==> src/rtl/spectrum_bar_quantizer.sv <==
// -----------------------------------------------------------------------------
// spectrum_bar_quantizer
//
// Turns one frame of FFT bin magnitudes into 0..8 bar heights for a display.
// A frame is captured into a shadow register on a mag_valid strobe. It is then
// quantized one bin per clock into working registers. The whole frame is
// published to the outputs in a single cycle, so the display never sees a
// half-updated frame.
//
// Optional feature: define SPECTRUM_PEAK_HOLD_EN to build per-bin peak-hold
// registers with timed decay. When it is undefined, peak_level mirrors
// bar_level.
//
// Ports
//   clk          rising-edge clock
//   rst_n        asynchronous active-low reset
//   magnitudes   NUM_BINS x MAG_W bin magnitudes, stable while mag_valid is high
//   mag_valid    one-cycle frame strobe from the FFT stage
//   out_ready    display has consumed the current frame
//   bar_level    NUM_BINS x 4 quantized bar heights (0..8)
//   peak_level   NUM_BINS x 4 peak-hold heights (0..8)
//   frame_valid  bar_level/peak_level hold a new frame (high while in DONE)
//   busy         a frame is being processed or awaiting the display
//   drop_count   saturating count of strobes that arrived while not accepting
// -----------------------------------------------------------------------------
module spectrum_bar_quantizer #(
    parameter int NUM_BINS    = 16,
    parameter int MAG_W       = 18,
    parameter int MAG_SHIFT   = 10,
    parameter int HOLD_FRAMES = 4
) (
    input  logic             clk,
    input  logic             rst_n,
    input  logic [MAG_W-1:0] magnitudes [NUM_BINS],
    input  logic             mag_valid,
    input  logic             out_ready,
    output logic [3:0]       bar_level  [NUM_BINS],
    output logic [3:0]       peak_level [NUM_BINS],
    output logic             frame_valid,
    output logic             busy,
    output logic [7:0]       drop_count
);

    localparam int IDX_W = (NUM_BINS > 1) ? $clog2(NUM_BINS) : 1;

    if (NUM_BINS < 2 || HOLD_FRAMES < 1) begin : g_param_check
        $error("spectrum_bar_quantizer: NUM_BINS must be >= 2 and HOLD_FRAMES >= 1");
    end

    typedef enum logic [1:0] {IDLE, PROC, DONE} state_t;

    state_t             state, state_next;
    logic [IDX_W-1:0]   idx;
    logic [MAG_W-1:0]   shadow     [NUM_BINS];
    logic [3:0]         work_level [NUM_BINS];
    logic [3:0]         cur_level;
    logic               last_bin;
    logic               accept;
    logic               drop;

    // Level = bit position of the MSB of the shifted magnitude plus one, capped at 8.
    function automatic logic [3:0] quantize(input logic [MAG_W-1:0] mag);
        logic [MAG_W-1:0] v;
        logic [3:0]       lvl;
        v   = mag >> MAG_SHIFT;
        lvl = 4'd0;
        for (int i = 0; i < MAG_W; i++) begin
            if (v[i]) lvl = (i >= 8) ? 4'd8 : 4'(i + 1);
        end
        return lvl;
    endfunction

    assign cur_level = quantize(shadow[idx]);
    assign last_bin  = (state == PROC) && (idx == IDX_W'(NUM_BINS - 1));
    // A frame is taken from IDLE, or from DONE when the display releases the
    // previous frame in the same cycle. Any other strobe while busy is lost.
    assign accept    = mag_valid && ((state == IDLE) || ((state == DONE) && out_ready));
    assign drop      = mag_valid && ((state == PROC) || ((state == DONE) && !out_ready));

    // ---------------- FSM: state register ----------------
    always_ff @(posedge clk or negedge rst_n) begin : p_state
        // NOTE: every clocked assignment is non-blocking so all registers see pre-edge values.
        if (!rst_n) state <= IDLE;
        else        state <= state_next;
    end

    // ---------------- FSM: next state ----------------
    always_comb begin : p_next
        // NOTE: default assignment first, so no path through the case can infer a latch.
        state_next = state;
        unique case (state)
            IDLE:    if (mag_valid) state_next = PROC;
            PROC:    if (last_bin)  state_next = DONE;
            DONE:    if (out_ready) state_next = mag_valid ? PROC : IDLE;
            default: state_next = IDLE;
        endcase
    end

    // ---------------- FSM: outputs ----------------
    // The outputs are loaded on the edge that enters DONE, so frame_valid can be decoded from the state.
    always_comb begin : p_out
        busy        = (state != IDLE);
        frame_valid = (state == DONE);
    end

    // ---------------- shadow capture ----------------
    // NOTE: the shadow register is pure data, qualified by the FSM, so it has no reset.
    always_ff @(posedge clk) begin : p_shadow
        if (accept) shadow <= magnitudes;
    end

    // ---------------- per-bin datapath and publish ----------------
    always_ff @(posedge clk or negedge rst_n) begin : p_datapath
        if (!rst_n) begin
            idx        <= '0;
            drop_count <= '0;
            for (int i = 0; i < NUM_BINS; i++) begin
                work_level[i] <= '0;
                bar_level[i]  <= '0;
            end
        end else begin
            if (drop && (drop_count != 8'hFF)) drop_count <= drop_count + 8'd1;

            if (accept) begin
                idx <= '0;
            end else if (state == PROC) begin
                work_level[idx] <= cur_level;
                idx             <= last_bin ? '0 : idx + IDX_W'(1);
                // The last bin's level is still combinational on this edge, so bypass it in.
                if (last_bin) begin
                    for (int i = 0; i < NUM_BINS; i++)
                        bar_level[i] <= (i == int'(idx)) ? cur_level : work_level[i];
                end
            end
        end
    end

`ifdef SPECTRUM_PEAK_HOLD_EN
    localparam int HC_W = (HOLD_FRAMES > 1) ? $clog2(HOLD_FRAMES) : 1;

    logic [3:0]      peak     [NUM_BINS];
    logic [HC_W-1:0] hold_cnt [NUM_BINS];
    logic [3:0]      new_peak;
    logic [HC_W-1:0] new_hold;

    // A fresh level at or above the held peak restarts the hold. Otherwise the
    // peak drops by one step each time the hold time for that bin expires.
    always_comb begin : p_peak_next
        new_peak = peak[idx];
        new_hold = hold_cnt[idx];
        if (cur_level >= peak[idx]) begin
            new_peak = cur_level;
            new_hold = '0;
        end else if (hold_cnt[idx] == HC_W'(HOLD_FRAMES - 1)) begin
            new_peak = peak[idx] - 4'd1;
            new_hold = '0;
        end else begin
            new_hold = hold_cnt[idx] + HC_W'(1);
        end
    end

    always_ff @(posedge clk or negedge rst_n) begin : p_peak
        if (!rst_n) begin
            for (int i = 0; i < NUM_BINS; i++) begin
                peak[i]       <= '0;
                hold_cnt[i]   <= '0;
                peak_level[i] <= '0;
            end
        end else if (state == PROC) begin
            peak[idx]     <= new_peak;
            hold_cnt[idx] <= new_hold;
            if (last_bin) begin
                for (int i = 0; i < NUM_BINS; i++)
                    peak_level[i] <= (i == int'(idx)) ? new_peak : peak[i];
            end
        end
    end
`else
    assign peak_level = bar_level;
`endif

endmodule

==> config.mk <==
export PLATFORM = asap7
export DESIGN_NAME = spectrum_bar_quantizer
export DESIGN_NICKNAME = d
export VERILOG_FILES = /design/src/rtl/spectrum_bar_quantizer.sv
export SDC_FILE = /design/constraint.sdc
export NUM_CORES = 1
export LEC_CHECK = 0
export BUFFER_PORTS_ARGS = -buffer_cell BUFx2_ASAP7_75t_R
export CAP_MARGIN = 15
export CORE_MARGIN = 1.2
export CORE_UTILIZATION = 57
export CORNER = BC
export CTS_CLUSTER_SIZE = 12
export DETAILED_ROUTE_END_ITERATION = 16
export PLACE_DENSITY_LB_ADDON = 0.1
export RECOVER_POWER = 100
export SETUP_SLACK_MARGIN = 40.0
export SYNTH_ARGS = -nofsm -noshare
export SYNTH_HDL_FRONTEND = slang
export SYNTH_SLANG_ARGS = --single-unit
==> constraint.sdc <==
# times in ps, capacitances in fF
create_clock -name clk -period 440 [get_ports clk]
set_input_delay 88 -clock clk [delete_from_list [all_inputs] [get_ports clk]]
set_output_delay 88 -clock clk [all_outputs]
set_load 0.5 [all_outputs]
# Word level (Yosys, flattened, before mapping)
# Cells that the tools add are included.
# W data, S select, Z words.
# classes
eq_ne	22
bitwise_logic	2
n_lt_le_gt_ge	2
reduce_logical	17
n_mux	38
add_sub_neg	2
# ops
op	count
$mux W4	24
$bmux W18 S4	1
$bwmux W64	1
$mux W18	2
$eq A4 B4 Y1 const A	8
$demux W4 S4	1
$eq A3 B4 Y1 const A	4
$mux W2	5
$add A8 B1 Y8 const B	1
$eq A2 B4 Y1 const A	2
$ne A8 B8 Y1 const B	1
$logic_and A1 B1 Y1	7
$ne A2 B2 Y1 const B	3
$pmux W2 S3	1
$reduce_and A3 Y1	2
$ge A5 B5 Y1 const B	1
$lt A5 B1 Y1 const B	1
$not A4 Y5	1
$add A4 B1 Y4 const B	1
$eq A1 B4 Y1 const A	1
$eq A4 B4 Y1 const B	1
$logic_not A4 Y1	1
$reduce_bool A2 Y1	2
$mux W3	1
other kinds (8)	10
# word_totals
output_inout_bits	138
ff_bits	430
in_bits	292
word_cells	134

# Depth between registers and ports, before layout
# Gate-level depths: netlist (run 1).
# depth
ltp_word	13
mapped_depth	10
mapped_depth_nobuf	7

# Least setup slack after synthesis (run 1)
# OpenSTA, ideal clock, no wires.
# synth_timing
kind	register to register
startpoint	register idx[1]
endpoint	register work_level[38] (netlist bit)
required_time_ps	425.3
slack_ps	192.3
stages_incl_launch_ff	10
path_buffers	3
setup_time_ps	14.7
synth_period_minus_slack_ps	247.7
t_arrival_ps	233.0
path_cell_list	DFFASRHQNx1 -> BUFx3 -> BUFx2 -> OA211x2 -> AO21x1 -> OA211x2 -> NOR2x2 -> OA31x2 -> BUFx6f -> OA21x2
# synth_via
elab_chain_len	10
elab_cells_between_ends	15
classes_between	order compare (2); mux (11); bitwise (1); reduce/logical (1)
# synth_lines
element	line_no	source
start, declared	53	logic [IDX_W-1:0] idx;
start signal, assigned	128	idx <= last_bin ? '0 : idx + IDX_W'(1);
$not A4 Y5 (implied by the code) (*)	73, 127	
$bmux W18 S4	73	assign cur_level = quantize(shadow[idx]);
$mux W18 (implied by the code) (2 in a row)	73	
$mux W3	68	if (v[i]) lvl = (i >= 8) ? 4'd8 : 4'(i + 1);
$mux W4 (4 in a row)	68	
$bwmux W64 (*)	127	work_level[idx] <= cur_level;
end signal, assigned by index	127	
end, declared	55	logic [3:0] work_level [NUM_BINS];
# Every way passes the cells marked *; elsewhere a longest branch is shown, timed or not. The select of a mux whose other input is x is not followed.
# A chain may end at the register's enable or synchronous reset.

# Worst setup path after layout (run 1)
# layout_timing
startpoint	register idx[1]
endpoint	register work_level[58] (netlist bit)
# The elaborated chain is that of the path after synthesis.

==> results_tabular.tex, run 1 <==
\begin{tabular}{lr}
\hline
Metric & Value \\
\hline
\multicolumn{2}{l}{\textbf{Die}} \\
\quad Die outline width & 20.1 um \\
\quad Core region area & 304 um\^{}2 \\
\quad Count of pins on the block boundary & 430 \\
\quad DIE HEIGHT & 20.1 um \\
\quad Row count & 64 \\
\quad Die ar. & 402 um\^{}2 \\
\quad Starting Density & 0.584 \\
\multicolumn{2}{l}{\textbf{Clocking}} \\
\quad Post-CTS clock slew at the launch and capture registers of the worst setup and hold paths & 12 ps \\
\quad TritonCTS Sinks & 266 \\
\quad \# H-tree levels & 1 \\
\quad Clock network latency to the later pin of the worst-skew pair & 75 ps \\
\quad Total setup buffers inserted after CTS & 0 \\
\quad TritonCTS clock tree & done \\
\quad Post-CTS sizing & 0 \\
\quad Worst-case clock buffer depth & 3 \\
\quad Total of hold buffers inserted after clock tree synthesis & 0 \\
\quad Buffer cell driving the clock tree root & BUFx4\_ASAP7\_75t\_R \\
\quad TritonCTS buffer count & 29 \\
\multicolumn{2}{l}{\textbf{Placement}} \\
\quad Estimated wirelength of the detail-placed design & 2720 um \\
\quad Total of buffers placed on input and output ports & 269 \\
\quad Routability congestion estimate & 0.562 \\
\multicolumn{2}{l}{\textbf{Logic synthesis}} \\
\quad Cell types with the largest area share after synthesis & DFFASRHQNx1\_ASAP7\_75t\_R (29\%), DFFHQNx1\_ASAP7\_75t\_R (21\%), AO21x1\_ASAP7\_75t\_R (7.3\%), NAND2x1\_ASAP7\_75t\_R (6.5\%), BUFx2\_ASAP7\_75t\_R (5.2\%) \\
\quad Area share of the leading cell type in the synthesized netlist & 0.294 \\
\quad Total of flip-flops plus latches after synthesis & 266 \\
\quad Most area-hungry cell type in the Yosys netlist & DFFASRHQNx1\_ASAP7\_75t\_R \\
\quad Sequential-to-total area share from yosys stat & 0.504 \\
\quad Mapped cell area & 178 um\^{}2 \\
\quad Most frequently used flop master after synthesis & DFFASRHQNx1\_ASAP7\_75t\_R \\
\quad Post-synth cell types & 33 \\
\quad Syn Inst Count & 1302 \\
\quad Number of warnings reported in the yosys synthesis log & 1 \\
\quad Async SR Flop Fraction & 0.519 \\
\quad Avg Synthesized Cell Area & 0.137 um\^{}2 \\
\multicolumn{2}{l}{\textbf{Global route}} \\
\quad Gr usage total & 0.108 \\
\quad Largest net degree at the start of global routing & 117 \\
\quad Global-route wire length before repair & 5690 um \\
\quad Global route overflow & 0 \\
\quad Via count of the first global-routing pass & 10.9k \\
\multicolumn{2}{l}{\textbf{Hold path}} \\
\quad Class of the tightest hold or removal check & input port to async pin \\
\multicolumn{2}{l}{\textbf{Critical path}} \\
\quad Cells on worst reg2reg path & 7 \\
\quad Kind of capture point of the worst setup path & flip-flop \\
\quad Crit path launch type & flip-flop \\
\quad Data arrival time of the worst path & 466 ps \\
\quad Startpoint-to-endpoint class of the critical path & flip-flop to flip-flop \\
\quad Required time at the endpoint of the critical path & 507 ps \\
\quad Crit-path max FO & 93 \\
\multicolumn{2}{l}{\textbf{Status}} \\
\quad Run status & finished, violations left \\
\quad Violations in the final reports & capacitance limit, slew limit \\
\multicolumn{2}{l}{\textbf{Flow run}} \\
\quad Max capacitance violation total & 1 \\
\multicolumn{2}{l}{\textbf{Final layout}} \\
\quad Area grow syn2layout & 15.5\% \\
\quad Sequential cell area & 89.6 um\^{}2 \\
\quad Antenna fix cells & 0 \\
\quad Multi-input logic area & 69.8 um\^{}2 \\
\quad Fill cell total of the finished layout & 1773 \\
\quad \# nets final & 1907 \\
\quad Fraction of final layout cells with drive strength greater than 1 & 0.357 \\
\multicolumn{2}{l}{\textbf{Power}} \\
\quad Cell area power density & 23700 nW/um\^{}2 \\
\quad Leakage power & 107 nW \\
\quad Total power & 4.86 mW \\
\quad Largest vdd supply drop & 6.90 mV \\
\multicolumn{2}{l}{\textbf{Route}} \\
\quad First-pass DRT Iterations & 4 \\
\quad Total via count in the routed design & 12.0k \\
\quad Final routed DRC violation total & 0 \\
\quad DRT antenna net count & 0 \\
\quad First-iteration detailed-routing DRC count & 327 \\
\quad Wl on M2 & 1400 um \\
\quad Routed vias/inst & 6.81 \\
\quad Detailed Route WL & 3700 um \\
\quad M4 routed WL & 428 um \\
\quad Wire length on M3 & 1700 um \\
\quad DR WL/cell & 2.10 um \\
\multicolumn{2}{l}{\textbf{Timing}} \\
\quad Hold violation total from the final report & 0 \\
\quad Tightest Pin Transition & 445 ps \\
\quad Period utilization & 0.906 \\
\quad Skew final & 5.20 ps \\
\quad Headroom to the max-slew limit & -0.392 \\
\quad Post-layout minimum cycle time & 399 ps \\
\quad Final slew viol count & 117 \\
\quad Sum Neg Setup Slack & 0 ps \\
\quad \# setup viols final & 0 \\
\quad Unrepaired setup endpoints after global routing & false \\
\quad Achievable clock frequency & 2510 MHz \\
\hline
\end{tabular}
synth_stat cells, types with 2 or more instances:
cell type                  n
AO221x1_ASAP7_75t_R        2
OA33x2_ASAP7_75t_R         8
AND5x1_ASAP7_75t_R         5
OR5x1_ASAP7_75t_R          3
AND4x1_ASAP7_75t_R         4
OR4x1_ASAP7_75t_R          6
AO22x1_ASAP7_75t_R         6
NAND2x1_ASAP7_75t_R      133
NAND3x1_ASAP7_75t_R        3
DFFASRHQNx1_ASAP7_75t_R  138
INVx1_ASAP7_75t_R        170
AO22x2_ASAP7_75t_R        10
AOI21x1_ASAP7_75t_R       25
DFFHQNx1_ASAP7_75t_R     128
BUFx2_ASAP7_75t_R        126
OA211x2_ASAP7_75t_R       60
AND3x1_ASAP7_75t_R        19
OR2x2_ASAP7_75t_R          9
BUFx3_ASAP7_75t_R          9
OAI21x1_ASAP7_75t_R        8
BUFx6f_ASAP7_75t_R         6
OR3x1_ASAP7_75t_R         26
XNOR2x2_ASAP7_75t_R        6
NOR2x1_ASAP7_75t_R        85
AND2x2_ASAP7_75t_R        82
AO21x2_ASAP7_75t_R         3
AO21x1_ASAP7_75t_R       148
OA21x2_ASAP7_75t_R        69
flip-flops by register name, summed over array words and instances, names as in the netlist:
signal      cells
state           2
bar_level      64
shadow        128
work_level     60
idx             4
drop_count      8
layer usage:
metal,GRT usage,vias to the layer above,share of wire
M1,-,4639,-
M2,0.260,6455,0.38
M3,0.207,767,0.46
M4,0.0351,155,0.12
M5,0.0302,0,0.045
M6,0,0,0
M7,0,-,0
power by group:
part / internal, mW / total [mW] / leakage (nW) / switching (mW)
sequential: 1.66 / 1.95 / 36.1 / 0.287
combinational: 1.11 / 2.17 / 64.8 / 1.06
clock: 0.428 / 0.743 / 6.40 / 0.315
stage by stage:
step / instances / util / hold WS (ps) / setup WS, ps / cell area [um^2]
3_5_place_dp: 1712 / 0.652 / 38.4 / 118 / 198
6_report: 1764 / 0.675 / 22.3 / 41.3 / 205
3_3_place_gp: 1710 / 0.651 / 38.5 / 117 / 198
2_1_floorplan: 1439 / - / 36.8 / 192 / 184
5_1_grt: 1764 / 0.675 / 17.6 / 43.5 / 205
4_1_cts: 1764 / 0.677 / 15.3 / 113 / 206
worst max-delay path, stage by stage (launching register included):
cell and delay, ps:
DFFASRHQNx1_ASAP7_75t_R 69, BUFx3_ASAP7_75t_R 59, OA211x2_ASAP7_75t_R 61, OA33x2_ASAP7_75t_R 30
OA211x2_ASAP7_75t_R 30, OR2x2_ASAP7_75t_R 19, OA31x2_ASAP7_75t_R 35, AO21x2_ASAP7_75t_R 28
path summary, 6_finish.rpt:
check                          startpoint  slack [ps]              to
setup / recovery                   idx[1]          41  work_level[58]
hold / removal                      rst_n          22   bar_level[25]
setup reg to reg                   idx[1]          41  work_level[58]
hold reg to reg            work_level[11]          39  work_level[11]
max in group asynchronous           rst_n         201   drop_count[2]
min in group clk           magnitudes[68]          26      shadow[68]
cell type report:
type / instances / area share
Sequential cell: 266 / 0.436
Clock buffer: 51 / 0.0368
Clock inverter: 1 / 0.000284
Tap cell: 128 / 0.0182
Tie cell: 138 / 0.0294
Multi-Input combinational cell: 723 / 0.340
Timing Repair Buffer: 286 / 0.103
Inverter: 171 / 0.0365
cell families (layout without fill, tap and decap cells):
family | after synthesis | after routing | share of synthesized area
AND/OR/NAND/NOR | 376 | 376 | 0.189
other | 1 | 138 | 0.000246
flip-flops | 266 | 266 | 0.504
AO/OA/AOI/OAI | 341 | 341 | 0.198
XOR/XNOR | 6 | 6 | 0.00541
buffers and inverters | 312 | 509 | 0.103
placed cells by master (no fill, tap or decap), types with 5 or more instances in the layout:
| master | instances |
|---|---|
| DFFASRHQNx1_ASAP7_75t_R | 138 |
| OR4x1_ASAP7_75t_R | 6 |
| AO22x1_ASAP7_75t_R | 10 |
| AND2x2_ASAP7_75t_R | 82 |
| NAND2x1_ASAP7_75t_R | 133 |
| AOI21x1_ASAP7_75t_R | 25 |
| XNOR2x2_ASAP7_75t_R | 6 |
| AO22x2_ASAP7_75t_R | 6 |
| OA211x2_ASAP7_75t_R | 60 |
| AO21x1_ASAP7_75t_R | 148 |
| AND3x1_ASAP7_75t_R | 18 |
| BUFx2_ASAP7_75t_R | 292 |
| OA21x2_ASAP7_75t_R | 69 |
| AND5x1_ASAP7_75t_R | 5 |
| NOR2x1_ASAP7_75t_R | 86 |
| INVx1_ASAP7_75t_R | 170 |
| TIEHIx1_ASAP7_75t_R | 138 |
| OA33x2_ASAP7_75t_R | 8 |
| BUFx8_ASAP7_75t_R | 29 |
| OAI21x1_ASAP7_75t_R | 8 |
| OR2x2_ASAP7_75t_R | 9 |
| DFFHQNx1_ASAP7_75t_R | 128 |
| OR3x1_ASAP7_75t_R | 26 |
(Power assumes the default switching activity.)
==> run 2: changes to the inputs <==
REMOVE_ABC_BUFFERS = 1   (was unset)
==> run 2 against run 1 <==
- the flow now finishes without violations
- sequential power is essentially flat
- critical path depth up 2
- final cell count hardly changed
==> results_tabular.tex, run 2 (synthesis results as in run 1) <==
\begin{tabular}{lr}
\hline
Metric & Value \\
\hline
\multicolumn{2}{l}{\textbf{Status}} \\
\quad Run status & completed \\
\multicolumn{2}{l}{\textbf{Critical path}} \\
\quad Cell repeated most along the worst path & BUFx2\_ASAP7\_75t\_R \\
\quad Kind of cell adding the most delay to the critical path & compound AO/OA/AOI/OAI gates \\
\quad Count of buffer and inverter cells on the critical path & 2 \\
\quad Startpoint-to-endpoint class of the critical path & flip-flop to flip-flop \\
\quad Reg-to-Reg Start & idx[1] \\
\quad Worst setup path startpoint & idx[1] \\
\quad Crit path launch type & flip-flop \\
\quad Kind of capture point of the worst setup path & flip-flop \\
\quad Crit-path max FO & 19 \\
\quad Cell-by-cell trace of the critical path & BUFx2, BUFx2, NAND2x1, OA211x2, OA33x2, NAND3x1, AO221x1, AO21x1, AO22x2 \\
\quad Required time at the endpoint of the critical path & 497 ps \\
\quad Data arrival time of the worst path & 437 ps \\
\quad CP max-delay cell & DFFASRHQNx1\_ASAP7\_75t\_R \\
\quad Largest stage delay, worst path & 94 ps \\
\multicolumn{2}{l}{\textbf{Final layout}} \\
\quad Area grow syn2layout & 15.4\% \\
\quad Max reg flops & 128 \\
\quad Largest register by flop count & shadow \\
\quad Most common cell after layout, fill and taps aside & BUFx2\_ASAP7\_75t\_R \\
\quad Layout Cells excl Fill & 1765 \\
\quad Largest registers & shadow: 128 flops, bar\_level: 64 flops, work\_level: 60 flops \\
\quad Final cell area excluding filler cells & 205 um\^{}2 \\
\quad Fin util & 0.674 \\
\quad Fraction of final layout cells with drive strength greater than 1 & 0.359 \\
\quad Most used cells in the layout excluding fill and tap cells & BUFx2\_ASAP7\_75t\_R (287), INVx1\_ASAP7\_75t\_R (170), AO21x1\_ASAP7\_75t\_R (149) \\
\quad Fill cell total of the finished layout & 1709 \\
\quad \# nets final & 1909 \\
\quad Antenna fix cells & 0 \\
\multicolumn{2}{l}{\textbf{Die}} \\
\quad Die ar. & 402 um\^{}2 \\
\quad Count of pins on the block boundary & 430 \\
\quad Row count & 64 \\
\quad Core region area & 304 um\^{}2 \\
\quad DIE HEIGHT & 20.1 um \\
\quad Die outline width & 20.1 um \\
\quad Starting Density & 0.584 \\
\multicolumn{2}{l}{\textbf{Route}} \\
\quad DRT antenna net count & 0 \\
\quad Final routed DRC violation total & 0 \\
\quad First-iteration detailed-routing DRC count & 382 \\
\quad Routed vias/inst & 6.80 \\
\quad First-pass DRT Iterations & 4 \\
\quad DR WL/cell & 2.00 um \\
\quad Detailed Route WL & 3530 um \\
\quad Total via count in the routed design & 12.0k \\
\multicolumn{2}{l}{\textbf{Clocking}} \\
\quad TritonCTS Sinks & 266 \\
\quad \# H-tree levels & 1 \\
\quad Worst-case clock buffer depth & 3 \\
\quad Clock network latency to the later pin of the worst-skew pair & 77 ps \\
\quad Total setup buffers inserted after CTS & 0 \\
\quad TritonCTS clock tree & done \\
\quad Post-CTS clock slew at the launch and capture registers of the worst setup and hold paths & 15 ps \\
\quad Buffer cell driving the clock tree root & BUFx4\_ASAP7\_75t\_R \\
\quad TritonCTS buffer count & 30 \\
\quad Post-CTS sizing & 0 \\
\quad Total of hold buffers inserted after clock tree synthesis & 0 \\
\multicolumn{2}{l}{\textbf{Placement}} \\
\quad Estimated wirelength of the detail-placed design & 2510 um \\
\quad Routability congestion estimate & 0.553 \\
\quad Total of buffers placed on input and output ports & 269 \\
\quad Area of placed instances & 198 um\^{}2 \\
\quad Placed insts & 1713 \\
\multicolumn{2}{l}{\textbf{Timing}} \\
\quad Achievable clock frequency & 2640 MHz \\
\quad \# setup viols final & 0 \\
\quad Period utilization & 0.862 \\
\quad Hold violation total from the final report & 0 \\
\quad Unrepaired setup endpoints after global routing & false \\
\quad Post-layout minimum cycle time & 379 ps \\
\quad Tightest Pin Transition & 291 ps \\
\quad Skew final & 7.85 ps \\
\quad Sum Neg Setup Slack & 0 ps \\
\quad Headroom to the max-slew limit & 0.0914 \\
\quad Final slew viol count & 0 \\
\multicolumn{2}{l}{\textbf{Global route}} \\
\quad M3 track utilization from global routing & 0.197 \\
\quad Via count of the first global-routing pass & 11.1k \\
\quad Global-route wire length before repair & 5560 um \\
\quad GRT busiest layer & M2 \\
\quad Global route overflow & 0 \\
\quad Largest net degree at the start of global routing & 87 \\
\quad Gr usage total & 0.104 \\
\quad GR M4 Demand/Resource & 0.0323 \\
\quad GR M2 Demand/Resource & 0.250 \\
\multicolumn{2}{l}{\textbf{Power}} \\
\quad Cell area power density & 23500 nW/um\^{}2 \\
\quad Leakage power & 107 nW \\
\quad Largest vdd supply drop & 6.03 mV \\
\quad Total power & 4.82 mW \\
\multicolumn{2}{l}{\textbf{Hold path}} \\
\quad Class of the tightest hold or removal check & input port to flip-flop \\
\quad Hold path startpoint & magnitudes[210] \\
\multicolumn{2}{l}{\textbf{Flow run}} \\
\quad Max capacitance violation total & 0 \\
\hline
\end{tabular}
==> run 2: changes by cell type in the layout (fill, tap and decap cells not counted), moves of 2 or more <==
| cell | before | now |
|---|---|---|
| BUFx2_ASAP7_75t_R | 292 | 287 |
| AO22x1_ASAP7_75t_R | 10 | 6 |
| AO22x2_ASAP7_75t_R | 6 | 10 |
| BUFx12_ASAP7_75t_R | 4 | 0 |
| BUFx5_ASAP7_75t_R | 1 | 3 |
| BUFx6f_ASAP7_75t_R | 1 | 3 |
| BUFx8_ASAP7_75t_R | 29 | 31 |
==> run 2: final timing paths <==
check                      slack (ps)  cells past startpoint             end
min in group asynchronous          38                      1    bar_level[1]
setup / recovery                   61                      9  work_level[56]
setup reg to reg                   61                      9  work_level[56]
hold / removal                     23                      2     shadow[210]
hold reg to reg                    38                      1    bar_level[7]
max in group asynchronous         258                      2   drop_count[3]
==> run 2: final cells by class <==
cell class | count | area [um^2] | share of cell area
clock buffers | 49 | 7.12 | 0.0347
clock inverters | 3 | 0.190 | 0.000924
inverters | 171 | 7.49 | 0.0365
multi-input cells | 723 | 69.7 | 0.340
flip-flops and latches | 266 | 89.6 | 0.437
well taps | 128 | 3.73 | 0.0182
tie cells | 138 | 6.04 | 0.0294
repair buffers | 287 | 21.2 | 0.103
==> run 2: per-layer routing <==
metal  part of all wire  wire, um
M7                    0         0
M6                    0         0
M5                0.050       178
M4                 0.13       444
M3                 0.45      1590
M2                 0.37      1320
==> run 2: power breakdown <==
part | internal (mW) | switching (mW)
combinational | 1.11 | 1.05
sequential | 1.66 | 0.293
clock | 0.402 | 0.313
==> run 2: stage by stage <==
step,hold slack [ps],worst slack (ps)
2_1_floorplan,36.8,-317
3_3_place_gp,37.7,108
3_5_place_dp,38.2,109
4_1_cts,21.9,104
5_1_grt,19.5,51.2
6_report,23.1,60.7
